<file path="src/rtl/spi_pkg.sv">
// spi_pkg: shared types and helpers for the SPI frame slave.
//   state_t   : FSM states of the frame tracker
//   CPOL/CPHA : named mode values for the top-level parameters
//   edge_sel  : picks the synchronised SPI_CLK rise or fall pulse for a
//               leading/trailing edge under a given idle polarity
package spi_pkg;

   typedef enum logic [1:0] {
      WAIT_CS = 2'd0,
      IDLE    = 2'd1,
      SHIFT   = 2'd2,
      OVER    = 2'd3
   } state_t;

   localparam logic CPOL_IDLE_LOW     = 1'b0;
   localparam logic CPHA_SAMPLE_LEAD  = 1'b0;
   localparam logic CPHA_SAMPLE_TRAIL = 1'b1;

   // Leading edge leaves the idle level: a rise when idle is low, a fall when idle is high.
   function automatic logic edge_sel(input logic i_lead, input logic i_cpol,
                                     input logic i_rise, input logic i_fall);
      return (i_lead ^ i_cpol) ? i_rise : i_fall;
   endfunction

endpackage

</file>
<file path="src/rtl/spi_pin_sync.sv">
// spi_pin_sync: multi-flop synchroniser for one asynchronous SPI pin,
// followed by a level flop with registered rise/fall pulses.
// A pin change shows on o_level/o_rise/o_fall SYNC_STAGES+1 cycles later.
//   sys_clock, reset : system clock, synchronous active-high reset
//   i_pin            : asynchronous pin
//   o_level          : synchronised level
//   o_rise/o_fall    : one-cycle pulses aligned with the o_level change
module spi_pin_sync #(
   parameter int SYNC_STAGES = 2
) (
   input  logic sys_clock,
   input  logic reset,
   input  logic i_pin,
   output logic o_level,
   output logic o_rise,
   output logic o_fall
);

   logic [SYNC_STAGES-1:0] r_sync;
   logic                   r_level, r_rise, r_fall;
   logic                   w_synced;

   assign w_synced = r_sync[SYNC_STAGES-1];

   always_ff @(posedge sys_clock) begin
      if (reset) begin
         r_sync  <= '0;
         r_level <= 1'b0;
         r_rise  <= 1'b0;
         r_fall  <= 1'b0;
      end else begin
         r_sync  <= {r_sync[SYNC_STAGES-2:0], i_pin};
         r_level <= w_synced;
         r_rise  <= w_synced & ~r_level;
         r_fall  <= ~w_synced & r_level;
      end
   end

   assign o_level = r_level;
   assign o_rise  = r_rise;
   assign o_fall  = r_fall;

endmodule

</file>
<file path="src/rtl/spi_frame_slave.sv">
// spi_frame_slave: oversampled SPI peripheral that receives an MSB-first
// FRAME_W-bit frame on SPI_PICO and returns a held result word on SPI_POCI.
//   sys_clock, reset      : system clock, synchronous active-high reset
//   SPI_CLK/CS/PICO       : asynchronous SPI pins (CS active low)
//   SPI_POCI              : reply bit, 0 whenever no frame is in progress
//   tx_data, tx_wr        : result word and its write strobe (holding register)
//   rx_data               : last exact-length frame
//   rx_valid/short/long   : one-cycle end-of-frame status pulses
//   tx_underrun           : frame began without a tx_wr since the previous frame start
//   busy                  : frame in progress (SHIFT or OVER)
module spi_frame_slave
   import spi_pkg::*;
#(
   parameter int   FRAME_W     = 64,
   parameter logic CPOL        = CPOL_IDLE_LOW,
   parameter logic CPHA        = CPHA_SAMPLE_LEAD,
   parameter int   SYNC_STAGES = 2
) (
   input  logic               sys_clock,
   input  logic               reset,
   input  logic               SPI_CLK,
   input  logic               SPI_CS,
   input  logic               SPI_PICO,
   output logic               SPI_POCI,
   input  logic [FRAME_W-1:0] tx_data,
   input  logic               tx_wr,
   output logic [FRAME_W-1:0] rx_data,
   output logic               rx_valid,
   output logic               rx_short,
   output logic               rx_long,
   output logic               tx_underrun,
   output logic               busy
);

   localparam int CNT_W = $clog2(FRAME_W + 1);
   localparam logic [CNT_W-1:0] CNT_LAST = CNT_W'(FRAME_W - 1);
   localparam logic [CNT_W-1:0] CNT_FULL = CNT_W'(FRAME_W);

   logic w_clk_rise, w_clk_fall, w_clk_level_unused;
   logic w_cs_level, w_cs_rise, w_cs_fall;
   logic w_pico, w_pico_rise_unused, w_pico_fall_unused;

   spi_pin_sync #(.SYNC_STAGES(SYNC_STAGES)) u_sync_clk (
      .sys_clock(sys_clock), .reset(reset), .i_pin(SPI_CLK),
      .o_level(w_clk_level_unused), .o_rise(w_clk_rise), .o_fall(w_clk_fall));
   spi_pin_sync #(.SYNC_STAGES(SYNC_STAGES)) u_sync_cs (
      .sys_clock(sys_clock), .reset(reset), .i_pin(SPI_CS),
      .o_level(w_cs_level), .o_rise(w_cs_rise), .o_fall(w_cs_fall));
   spi_pin_sync #(.SYNC_STAGES(SYNC_STAGES)) u_sync_pico (
      .sys_clock(sys_clock), .reset(reset), .i_pin(SPI_PICO),
      .o_level(w_pico), .o_rise(w_pico_rise_unused), .o_fall(w_pico_fall_unused));

   state_t             r_state, w_next;
   logic [FRAME_W-1:0] r_rx_shift, r_tx_shift, r_hold, r_rx_data;
   logic [CNT_W-1:0]   r_bit_cnt;
   logic               r_long, r_wr_seen, r_first;
   logic               r_rx_valid, r_rx_short, r_rx_long, r_underrun;
   logic               w_sample, w_shift, w_busy, w_start, w_end;

   assign w_sample = edge_sel(CPHA == CPHA_SAMPLE_LEAD,  CPOL, w_clk_rise, w_clk_fall);
   assign w_shift  = edge_sel(CPHA == CPHA_SAMPLE_TRAIL, CPOL, w_clk_rise, w_clk_fall);
   assign w_busy   = (r_state == SHIFT) || (r_state == OVER);
   assign w_start  = (r_state == IDLE) && w_cs_fall;
   // CS rise takes priority over any clock edge seen in the same cycle.
   assign w_end    = w_busy && w_cs_rise;

   always_ff @(posedge sys_clock) begin
      if (reset) r_state <= WAIT_CS;
      else       r_state <= w_next;
   end

   always_comb begin
      w_next = r_state;
      case (r_state)
         WAIT_CS: if (w_cs_level) w_next = IDLE;
         IDLE:    if (w_cs_fall)  w_next = SHIFT;
         SHIFT: begin
            if (w_cs_rise)                             w_next = IDLE;
            else if (w_sample && r_bit_cnt == CNT_LAST) w_next = OVER;
         end
         OVER:    if (w_cs_rise)  w_next = IDLE;
         default: w_next = WAIT_CS;
      endcase
   end

   always_ff @(posedge sys_clock) begin
      if (reset) begin
         r_rx_shift <= '0;
         r_tx_shift <= '0;
         r_hold     <= '0;
         r_rx_data  <= '0;
         r_bit_cnt  <= '0;
         r_long     <= 1'b0;
         r_wr_seen  <= 1'b0;
         r_first    <= 1'b0;
         r_rx_valid <= 1'b0;
         r_rx_short <= 1'b0;
         r_rx_long  <= 1'b0;
         r_underrun <= 1'b0;
      end else begin
         r_rx_valid <= 1'b0;
         r_rx_short <= 1'b0;
         r_rx_long  <= 1'b0;
         r_underrun <= 1'b0;
         if (tx_wr) begin
            r_hold    <= tx_data;
            r_wr_seen <= 1'b1;
         end
         if (w_start) begin
            // A write landing on the CS-fall cycle is sent in this frame.
            r_tx_shift <= tx_wr ? tx_data : r_hold;
            r_rx_shift <= '0;
            r_bit_cnt  <= '0;
            r_long     <= 1'b0;
            // With CPHA=1 the first leading edge only exposes the MSB.
            r_first    <= (CPHA == CPHA_SAMPLE_TRAIL);
            r_underrun <= ~r_wr_seen;
            r_wr_seen  <= 1'b0;
         end else if (w_end) begin
            if (r_long) begin
               r_rx_long <= 1'b1;
            end else if (r_bit_cnt == CNT_FULL) begin
               r_rx_valid <= 1'b1;
               r_rx_data  <= r_rx_shift;
            end else if (r_bit_cnt != '0) begin
               r_rx_short <= 1'b1;
            end
         end else if (w_busy) begin
            if (w_sample) begin
               if (r_state == SHIFT) begin
                  r_rx_shift <= {r_rx_shift[FRAME_W-2:0], w_pico};
                  r_bit_cnt  <= r_bit_cnt + CNT_W'(1);
               end else begin
                  r_long <= 1'b1;
               end
            end
            if (w_shift) begin
               if (r_first) r_first    <= 1'b0;
               else         r_tx_shift <= {r_tx_shift[FRAME_W-2:0], 1'b0};
            end
         end
      end
   end

   assign SPI_POCI    = w_busy & ~r_first & r_tx_shift[FRAME_W-1];
   assign rx_data     = r_rx_data;
   assign rx_valid    = r_rx_valid;
   assign rx_short    = r_rx_short;
   assign rx_long     = r_rx_long;
   assign tx_underrun = r_underrun;
   assign busy        = w_busy;

endmodule

</file>
<file path="config.mk">
export PLATFORM = asap7
export DESIGN_NAME = spi_frame_slave
export DESIGN_NICKNAME = d
export VERILOG_FILES = /design/src/rtl/spi_pkg.sv /design/src/rtl/spi_pin_sync.sv /design/src/rtl/spi_frame_slave.sv
export SDC_FILE = /design/constraint.sdc
export NUM_CORES = 1
export LEC_CHECK = 0
export BUFFER_PORTS_ARGS = -buffer_cell BUFx2_ASAP7_75t_R
export CAP_MARGIN = 20
export CORE_ASPECT_RATIO = 1.75
export CORE_UTILIZATION = 53
export CORNER = TC
export CTS_BUF_LIST = BUFx16f_ASAP7_75t_R
export DETAILED_ROUTE_END_ITERATION = 12
export HOLD_SLACK_MARGIN = 15.0
export PLACE_DENSITY = 0.74
export SLEW_MARGIN = 20
export SYNTH_ARGS = -nofsm -noshare
export SYNTH_HDL_FRONTEND = slang
export SYNTH_SLANG_ARGS = --single-unit
</file>
<file path="constraint.sdc">
# times in ps, capacitances in fF
create_clock -name sys_clock -period 240 [get_ports sys_clock]
set_input_delay 48 -clock sys_clock [delete_from_list [all_inputs] [get_ports sys_clock]]
set_output_delay 48 -clock sys_clock [all_outputs]
set_load 5 [all_outputs]
</file>
# Yosys cells after proc, flatten, opt, wreduce, memory -nomap -nowiden
# Index checks and enable logic that the tools add are counted.
[word_totals] word_cells=79 in_bits=70 output_inout_bits=70 ff_bits=284
[op_classes] eq_ne=10 bitwise_logic=14 add_sub_neg=1 reduce_logical=18 n_mux=14
[op_table] operator="$mux W64" n=5
[op_table] operator="$reduce_and A4 Y1" n=4
[op_table] operator="$mux W2" n=5
[op_table] operator="$not A1 Y1" n=9
[op_table] operator="$pmux W2 S4" n=1
[op_table] operator="$add A7 B1 Y7 const B" n=1
[op_table] operator="$eq A7 B6 Y1 const B" n=1
[op_table] operator="$eq A7 B7 Y1 const B" n=1
[op_table] operator="$reduce_bool A7 Y1" n=1
[op_table] operator="$ne A2 B1 Y1 const B" n=3
[op_table] operator="$and A1 B1 Y1" n=5
[op_table] operator="$reduce_or A5 Y1" n=1
[op_table] operator="$eq A2 B2 Y1 const B" n=2
[op_table] operator="$reduce_bool A2 Y1" n=2
[op_table] operator="$reduce_or A2 Y1" n=2
[op_table] operator="$reduce_or A4 Y1" n=1
[op_table] operator="$logic_and A1 B1 Y1" n=3
[op_table] operator="$mux W1" n=3
[op_table] operator="$ne A3 B2 Y1 const B" n=1
[op_table] operator="$reduce_and A3 Y1" n=1
[op_table] operator="$reduce_or A3 Y1" n=1
[op_table] operator="$eq A2 B1 Y1 const B" n=1
[op_table] operator="$logic_not A2 Y1" n=1
[op_table] operator="$ne A2 B2 Y1 const B" n=1
[op_table] operator="$logic_or A1 B1 Y1" n=1

# Longest topological paths before layout
# Gate-level depths: netlist of the first run.
[logic_depth] depth_word=5 mapped_depth=7 depth_no_buf=4

# Cells and area by module
# From an unflattened synthesis of the first run, not the netlist that was laid out.
[hier_totals] hier_cells=1322 hier_area_um2=178.124
[modules_own_cells] mod="spi_frame_slave" instances=1 area_per_inst_um2=171.344 cells_per_inst=1280 seq_area_each_um2=79.024
[modules_own_cells] mod="spi_pin_sync" instances=3 area_per_inst_um2=2.260 cells_per_inst=14 seq_area_each_um2=1.458

# Least setup slack after synthesis of the first run
# Ideal clock, no wire load.
[synth_path] path_kind="reg2reg" startpoint="register r_state[0]" endpoint="register r_tx_shift[11]" period_less_slack_ps=248.9 required_ps=218.5 n_path_buf=3 stages_incl_launch_ff=8 slack_ps=-8.9 arrival_time_ps=227.4 setup_time_ps=21.5 cell_sequence="DFFHQNx1 > INVx1 > AND3x1 > BUFx2 > BUFx2 > BUFx2 > NAND2x1 > AOI21x1"
[synth_via] elab_chain_cells=5 word_cells_on_any_way=11 cone_classes="eq/ne: 4; mux: 1; reduce/logical: 6"
[synth_lines] item="start: declaration" line_no="spi_frame_slave.sv:53" rtl="state_t r_state, w_next;"
[synth_lines] item="start signal: assignment" line_no="spi_frame_slave.sv:69" rtl="else r_state <= w_next;"
[synth_lines] item="$eq A2 B2 Y1" line_no="spi_frame_slave.sv:62" rtl="assign w_busy = (r_state == SHIFT) || (r_state == OVER);"
[synth_lines] item="$logic_or A1 B1 Y1" line_no="spi_frame_slave.sv:62"
[synth_lines] item="$logic_and A1 B1 Y1" line_no="spi_frame_slave.sv:65" rtl="assign w_end = w_busy && w_cs_rise;"
[synth_lines] item="$ne A2 B2 Y1 (no line)"
[synth_lines] item="$reduce_and A3 Y1 (no line)"
[synth_lines] item="end signal: assignment" line_no="spi_frame_slave.sv:111" rtl="r_tx_shift <= tx_wr ? tx_data : r_hold;"
[synth_lines] item="end signal: assignment" line_no="spi_frame_slave.sv:139" rtl="else r_tx_shift <= {r_tx_shift[FRAME_W-2:0], 1'b0};"
[synth_lines] item="end: declaration" line_no="spi_frame_slave.sv:54" rtl="logic [FRAME_W-1:0] r_rx_shift, r_tx_shift, r_hold, r_rx_data;"
# Several ways; a longest one is shown, not always the timed one.
# A chain may end at the register's enable or synchronous reset.

# Worst setup path in the final report of the first run
[layout_path] startpoint="register r_state[1]" endpoint="register r_rx_data[10] (netlist: rx_data[10])"
[layout_via] elab_chain_cells=4 word_cells_on_any_way=8 cone_classes="eq/ne: 3; bitwise: 1; reduce/logical: 4"
[layout_lines] item="$eq A2 B2 Y1 / $eq A2 B1 Y1 (equally long branches)" line_no="spi_frame_slave.sv:62, spi_frame_slave.sv:63"
[layout_lines] item="$logic_or A1 B1 Y1 / $logic_and A1 B1 Y1 (equally long branches)" line_no="spi_frame_slave.sv:62, spi_frame_slave.sv:63"
[layout_lines] item="$logic_and A1 B1 Y1 / $not A1 Y1 (equally long branches)"
[layout_lines] item="$reduce_and A4 Y1 (no line) *"
[layout_lines] item="end signal: assignment" line_no="spi_frame_slave.sv:124" rtl="r_rx_data <= r_rx_shift;"
[layout_lines] item="end: declaration" line_no="spi_frame_slave.sv:54"
# Mark *: on every way between the ends. The rest lies on a longest branch, timed or not.

==> impl_metrics.tcl, run 1 <==
set metrics [dict create \
    grt_pass1_wl_mm 4.94 \
    p_per_area_nw_per_um2 12300 \
    grt_overflow_total 0 \
    worstPathArrival_ps 317 \
    first_pass_iters 4 \
    leakagePower_nw 216 \
    rows 88 \
    ios 140 \
    area_delta_synth_final_pct 15.8 \
    fin_ws_ps -21.7 \
    peakVddDrop_uv 5200 \
    crit_path_top_delay_cell "DFFHQNx1" \
    path_cells "BUFx3 > OR4x2 > BUFx6f > NOR2x2 > BUFx12f > OA211x2" \
    syn_area_um2 175 \
    clk_pin_slew_ps 19 \
    regArea_um2 82.8 \
    setup_violations 187 \
    grt_pass1_vias 10700 \
    io_buffers 139 \
    track_usage 0.0876 \
    drcViolationCount 0 \
    wl_per_cell_um 1.90 \
    cts_root_buf "BUFx16f" \
    synth_cell_types 29 \
    core_area_um2 325 \
    dr_total_vias 11300 \
    period_needed_ps 262 \
    start_util 0.538 \
    place_area_um2 188 \
    worstMarginPinSlew_ps 122 \
    violations "setup timing" \
    filler_cell_count 1649 \
    multiInputGateArea_um2 76.8 \
    outcome "finished with violations" \
    syn-mean-instance-area_um2 0.134 \
    yosysTopAreaCellShare 0.474 \
    critPathMaxFanout 31 \
    hold_viol 0 \
    slew_headroom 0.618 \
    diodes 0 \
    drt_wl_total_mm 3.11 \
    crit_required_ps 295 \
    yosys_warnings 1 \
    ys_ff_latch 284 \
    yosysTopAreaCell "DFFHQNx1" \
    pre_cts_ws_ps -9.66 \
    vias_per_cell 6.93 \
    grt_start_max_net_pins 67 \
    path_class "reg2reg" \
    final_max_slew_viol_count 0 \
    grt_setup_unrepaired "true" \
    die_h_um 26.0 \
    drive_above_1_share 0.377 \
    insertion_delay_ps 71 \
    clock-sinks 284 \
    cts_tree "done" \
    maxCapViolCount 0 \
    hold_class "in2reg" \
    drt_iter0_markers 334 \
    clock_path_buffers 3 \
    design.die.area_um2 409 \
    nets 1522 \
    synth_cells 1307 \
    synth.area.top_cells "DFFHQNx1 (47%), OA211x2 (8.7%), AND2x2 (6.5%)" \
    start_kind "flip-flop" \
    postLayoutCellArea_um2 202 \
    cts_made_buffers 15 \
    die_w_um 15.7 \
    min_period_over_period 1.09 \
    ys_seq_area_frac 0.474 \
    layout.cells.non_filler 1635 \
    cts_max_level 1 \
    finClkSkew_ps 7.79 \
    dp_hpwl_mm 1.93 \
    synth_nets 1377 \
    placedCellCount 1560 \
    max_freq_mhz 3820 \
    worst_path_largest_cell_delay_ps 55 \
    ant_nets 0 \
    gp_congestion 0.551 \
    end_kind "flip-flop" \
]
## synth_stat cells
cell,instances
INVx2,1
BUFx4f,4
AO21x1,61
AOI211x1,1
AND2x4,1
OR4x1,3
AOI21x1,62
NAND2x1,127
AND5x1,1
NOR2x1,73
INVx1,147
OA21x2,8
AO221x1,61
AND2x2,130
XOR2x2,2
OR5x1,2
OR3x1,72
NAND3x1,1
BUFx2,99
OR2x2,5
OR4x2,1
OA211x2,130
BUFx6f,4
AND4x1,1
OAI21x1,5
AO32x1,1
BUFx3,7
DFFHQNx1,284
AND3x1,13
## timing repair
| item | CTS | global route |
|---|---|---|
| setup endpoints to repair | 174 | 196 |
| hold buffers | 11 | 2 |
| endpoints found under the hold margin | 8 | 2 |
| resized for setup | 43 | 47 |
| pin swaps | 46 | 58 |
| gates cloned | 8 | 10 |
| setup buffers | 11 | 10 |
## power by group
part	leakage [nW]	internal [mW]	switching (mW)
logic	145	0.0731	0.0743
clock network	8.23	0.446	0.470
registers	62.6	1.42	0.00920
total	216	1.94	0.553
## state kept, by name, indices dropped and copies added (netlist names), 2 cells and up
register,count
r_bit_cnt,7
r_hold,64
r_rx_shift,64
r_state,2
r_tx_shift,64
rx_data,64
u_sync_clk.r_sync,2
u_sync_cs.r_sync,2
u_sync_pico.r_sync,2
## placed cells by master, fill, tap and decap left out, types with 2 or more instances in the layout
master and instances:
BUFx2 148, AND3x1 12, OA211x2 130, OR4x1 3
INVx2 9, OR3x1 71, DFFHQNx1 284, BUFx4f 5
BUFx3 29, OR2x2 5, XOR2x2 2, AOI21x1 62
BUFx10 4, INVx3 2, NOR2x1 72, OAI21x1 5
BUFx16f 16, OR5x1 2, BUFx12f 18, NAND2x1 127
AND2x2 130, AO21x1 61, BUFx6f 35, OA21x2 8
AO221x1 61, INVx1 144
## critical path: cells and delay by family, from the launching register on
family                 cells  cell delay, ps
buffers and inverters      3              80
AOI/OAI and AO/OA          1              32
DFF                        1              55
and+or+nand+nor            2              72
## path summary, 6_finish.rpt
check | cells after the start | slack (ps) | to | from
setup reg to reg | 6 | -22 | rx_data[10] | r_state[1]
hold reg to reg | 1 | 44 | u_sync_pico.r_sync[1] | u_sync_pico.r_sync[0]
hold / removal | 3 | 18 | r_hold[33] | tx_data[33]
setup / recovery | 6 | -22 | rx_data[10] | r_state[1]
## cell families after synthesis
| kind of cell | share of synthesized area |
|---|---|
| flops | 0.474 |
| compound gates | 0.219 |
| simple gates | 0.217 |
| buf+inv | 0.0879 |
| xor+xnor | 0.00184 |
## metrics by stage
step	hold WS, ps	power, mW	utilization	setup TNS (ps)
detailed placement	49.3	1.62	0.579	-488
floorplan	45.0	1.58	-	-634
finish	18.2	2.49	0.623	-2308
CTS	15.1	2.51	0.610	-1244
global placement	49.1	1.62	0.579	-415
global route	14.8	2.55	0.623	-3579
## metal layers
layer | GRT usage | vias to the layer above | wire (um)
M1 | - | 4643 | -
M2 | 0.192 | 6134 | 1180
M3 | 0.190 | 480 | 1610
M4 | 0.0213 | 78 | 237
M5 | 0.0204 | 0 | 83
M6 | 0 | 0 | 0
M7 | 0 | - | 0
## final cells by class
cell class / count / share of cell area
Sequential cell: 284 / 0.409
Multi-Input combinational cell: 761 / 0.379
Timing Repair Buffer: 242 / 0.126
Inverter: 148 / 0.0326
Tap cell: 176 / 0.0254
Clock buffer: 15 / 0.0238
Clock inverter: 9 / 0.00389
No activity file was read; power rests on OpenSTA's default activity.
==> run 2, diff against run 1 <==
Settings changed: CAP_MARGIN 20 to 10, CELL_PAD_IN_SITES_DETAIL_PLACEMENT set to 0, CELL_PAD_IN_SITES_GLOBAL_PLACEMENT set to 1, CORE_UTILIZATION 53 to 43, PLACE_DENSITY 0.74 to 0.75.
==> run 2 against run 1 <==
Effect of this change:
- the run still ends with setup timing unresolved
- maximum frequency increased by 1.4%
- final cell count increased by 1.8%
- combinational power about the same
- hold slack improved by 1.4 ps
- global-route usage decreased by 1.2 points
- critical path type unchanged
==> impl_metrics.tcl, run 2 (synthesized netlist as in run 1, its figures left out) <==
set metrics [dict create \
    grt_util_m4 0.0175 \
    wl_m3_mm 1.60 \
    hold_class "in2reg" \
    layout_commonest_cell "DFFHQNx1" \
    seqPwrFrac 0.577 \
    die_h_um 28.7 \
    crit_required_ps 295 \
    io_buffers 139 \
    power.total_mw 2.48 \
    drive_above_1_share 0.386 \
    worstPathArrival_ps 313 \
    p_clk_frac 0.364 \
    gr-max-usage-layer "M2" \
    drcViolationCount 0 \
    clock-sinks 284 \
    final_max_slew_viol_count 0 \
    start_util 0.435 \
    slew_headroom 0.248 \
    cts_root_buf "BUFx16f" \
    clock_path_buffers 3 \
    design.die.area_um2 494 \
    dr_total_vias 11200 \
    clk_pin_slew_ps 19 \
    grt_overflow_total 0 \
    fin_ws_ps -18.2 \
    maxCapViolCount 0 \
    critPathMaxFanout 33 \
    dr_wl_m4_um 192 \
    filler_cell_count 2037 \
    core_area_um2 402 \
    hold_viol 0 \
    insertion_delay_ps 69 \
    setup_total_negative_slack_ps -1944 \
    start_kind "flip-flop" \
    regArea_um2 82.8 \
    leakagePower_nw 218 \
    p_per_area_nw_per_um2 12200 \
    ant_nets 0 \
    whs_ps 19.6 \
    sw_frac_of_total 0.220 \
    setup_violations 196 \
    wl_m2_mm 1.29 \
    drt_iter0_markers 391 \
    multiInputGateArea_um2 77.5 \
    peakVddDrop_uv 7540 \
    worstMarginPinSlew_ps 241 \
    dp_hpwl_mm 1.99 \
    period_needed_ps 258 \
    p_switching_mw 0.546 \
    area_delta_synth_final_pct 16.7 \
    postLayoutCellArea_um2 204 \
    rows 98 \
    cts_made_buffers 15 \
    grt_pass1_vias 10800 \
    cts_tree "done" \
    min_period_over_period 1.08 \
    place_area_um2 190 \
    wl_per_cell_um 1.90 \
    combPwrFrac 0.059 \
    layout_common_cells "DFFHQNx1 (284), BUFx2 (164), INVx1 (148)" \
    first_pass_iters 4 \
    nets 1534 \
    violations "setup timing" \
    max_freq_mhz 3870 \
    vias_per_cell 6.71 \
    internal-power_mw 1.94 \
    die_w_um 17.2 \
    drt_wl_total_mm 3.17 \
    gp_congestion 0.530 \
    finClkSkew_ps 5.78 \
    grt_setup_unrepaired "true" \
    grt_start_max_net_pins 76 \
    path_class "reg2reg" \
    outcome "finished with violations" \
    track_usage 0.0755 \
    ios 140 \
    diodes 0 \
    gr-usage-m3 0.163 \
    grt_use_m2 0.167 \
    end_kind "flip-flop" \
    grt_pass1_wl_mm 5.10 \
    cts_max_level 1 \
]
## run 2: cell types whose count changed in the layout (fill, tap and decap cells not counted), sizes merged
cell     before  now
INV         156  155
CKINVDC       1    0
BUF         257  269
## run 2: power by group through the flow
stage	registers, mW	logic, mW	clock network (mW)
detailed placement	1.48	0.139	0
finish	1.43	0.147	0.903
global placement	1.48	0.139	0
CTS	1.43	0.148	0.923
floorplan	1.48	0.104	0
global route	1.43	0.155	0.958
## run 2: layer usage
layer | vias to the layer above | share of wire
M2 | 6055 | 0.41
M4 | 73 | 0.061
M6 | 0 | 0
M3 | 372 | 0.50
M5 | 0 | 0.027
M1 | 4664 | -
M7 | - | 0
## run 2: layout make-up
type                            count  area share
Inverter                          148      0.0320
Clock inverter                      7     0.00186
Clock buffer                       15      0.0236
Timing Repair Buffer              254       0.129
Multi-Input combinational cell    761       0.380
Tap cell                          196      0.0280
Sequential cell                   284       0.406
## run 2: final timing paths
check | startpoint | to | slack [ps] | cells past startpoint
max | r_state[1] | rx_data[20] | -18 | 6
max reg2reg | r_state[1] | rx_data[20] | -18 | 6
min reg2reg | u_sync_pico.r_sync[1] | u_sync_pico.o_level | 47 | 1
min | tx_data[53] | r_hold[53] | 20 | 3
## run 2: worst max-delay path, stage by stage, from the launching register on
cell	delay, ps
DFFHQNx1	54
BUFx3	23
OR4x2	50
BUFx6f	24
NOR2x2	22
BUFx12f	27
OA211x2	34
## run 2: repair_timing
action / 4_1_cts / 5_1_grt
resized for setup: 52 / 36
cloned: 10 / 5
setup buffers: 6 / 2
hold endpoints to repair: 26 / 0
pin swaps: 29 / 44
hold buffers: 29 / 0
endpoints found under the setup margin: 141 / 202
## run 2: through the flow
stage	std cells	util	worst slack, ps
2_1_floorplan	1307	-	-8.91
3_3_place_gp	1591	0.473	-4.42
3_5_place_dp	1591	0.473	-5.92
4_1_cts	1658	0.501	-13.2
5_1_grt	1665	0.508	-22.0
6_report	1665	0.508	-18.2
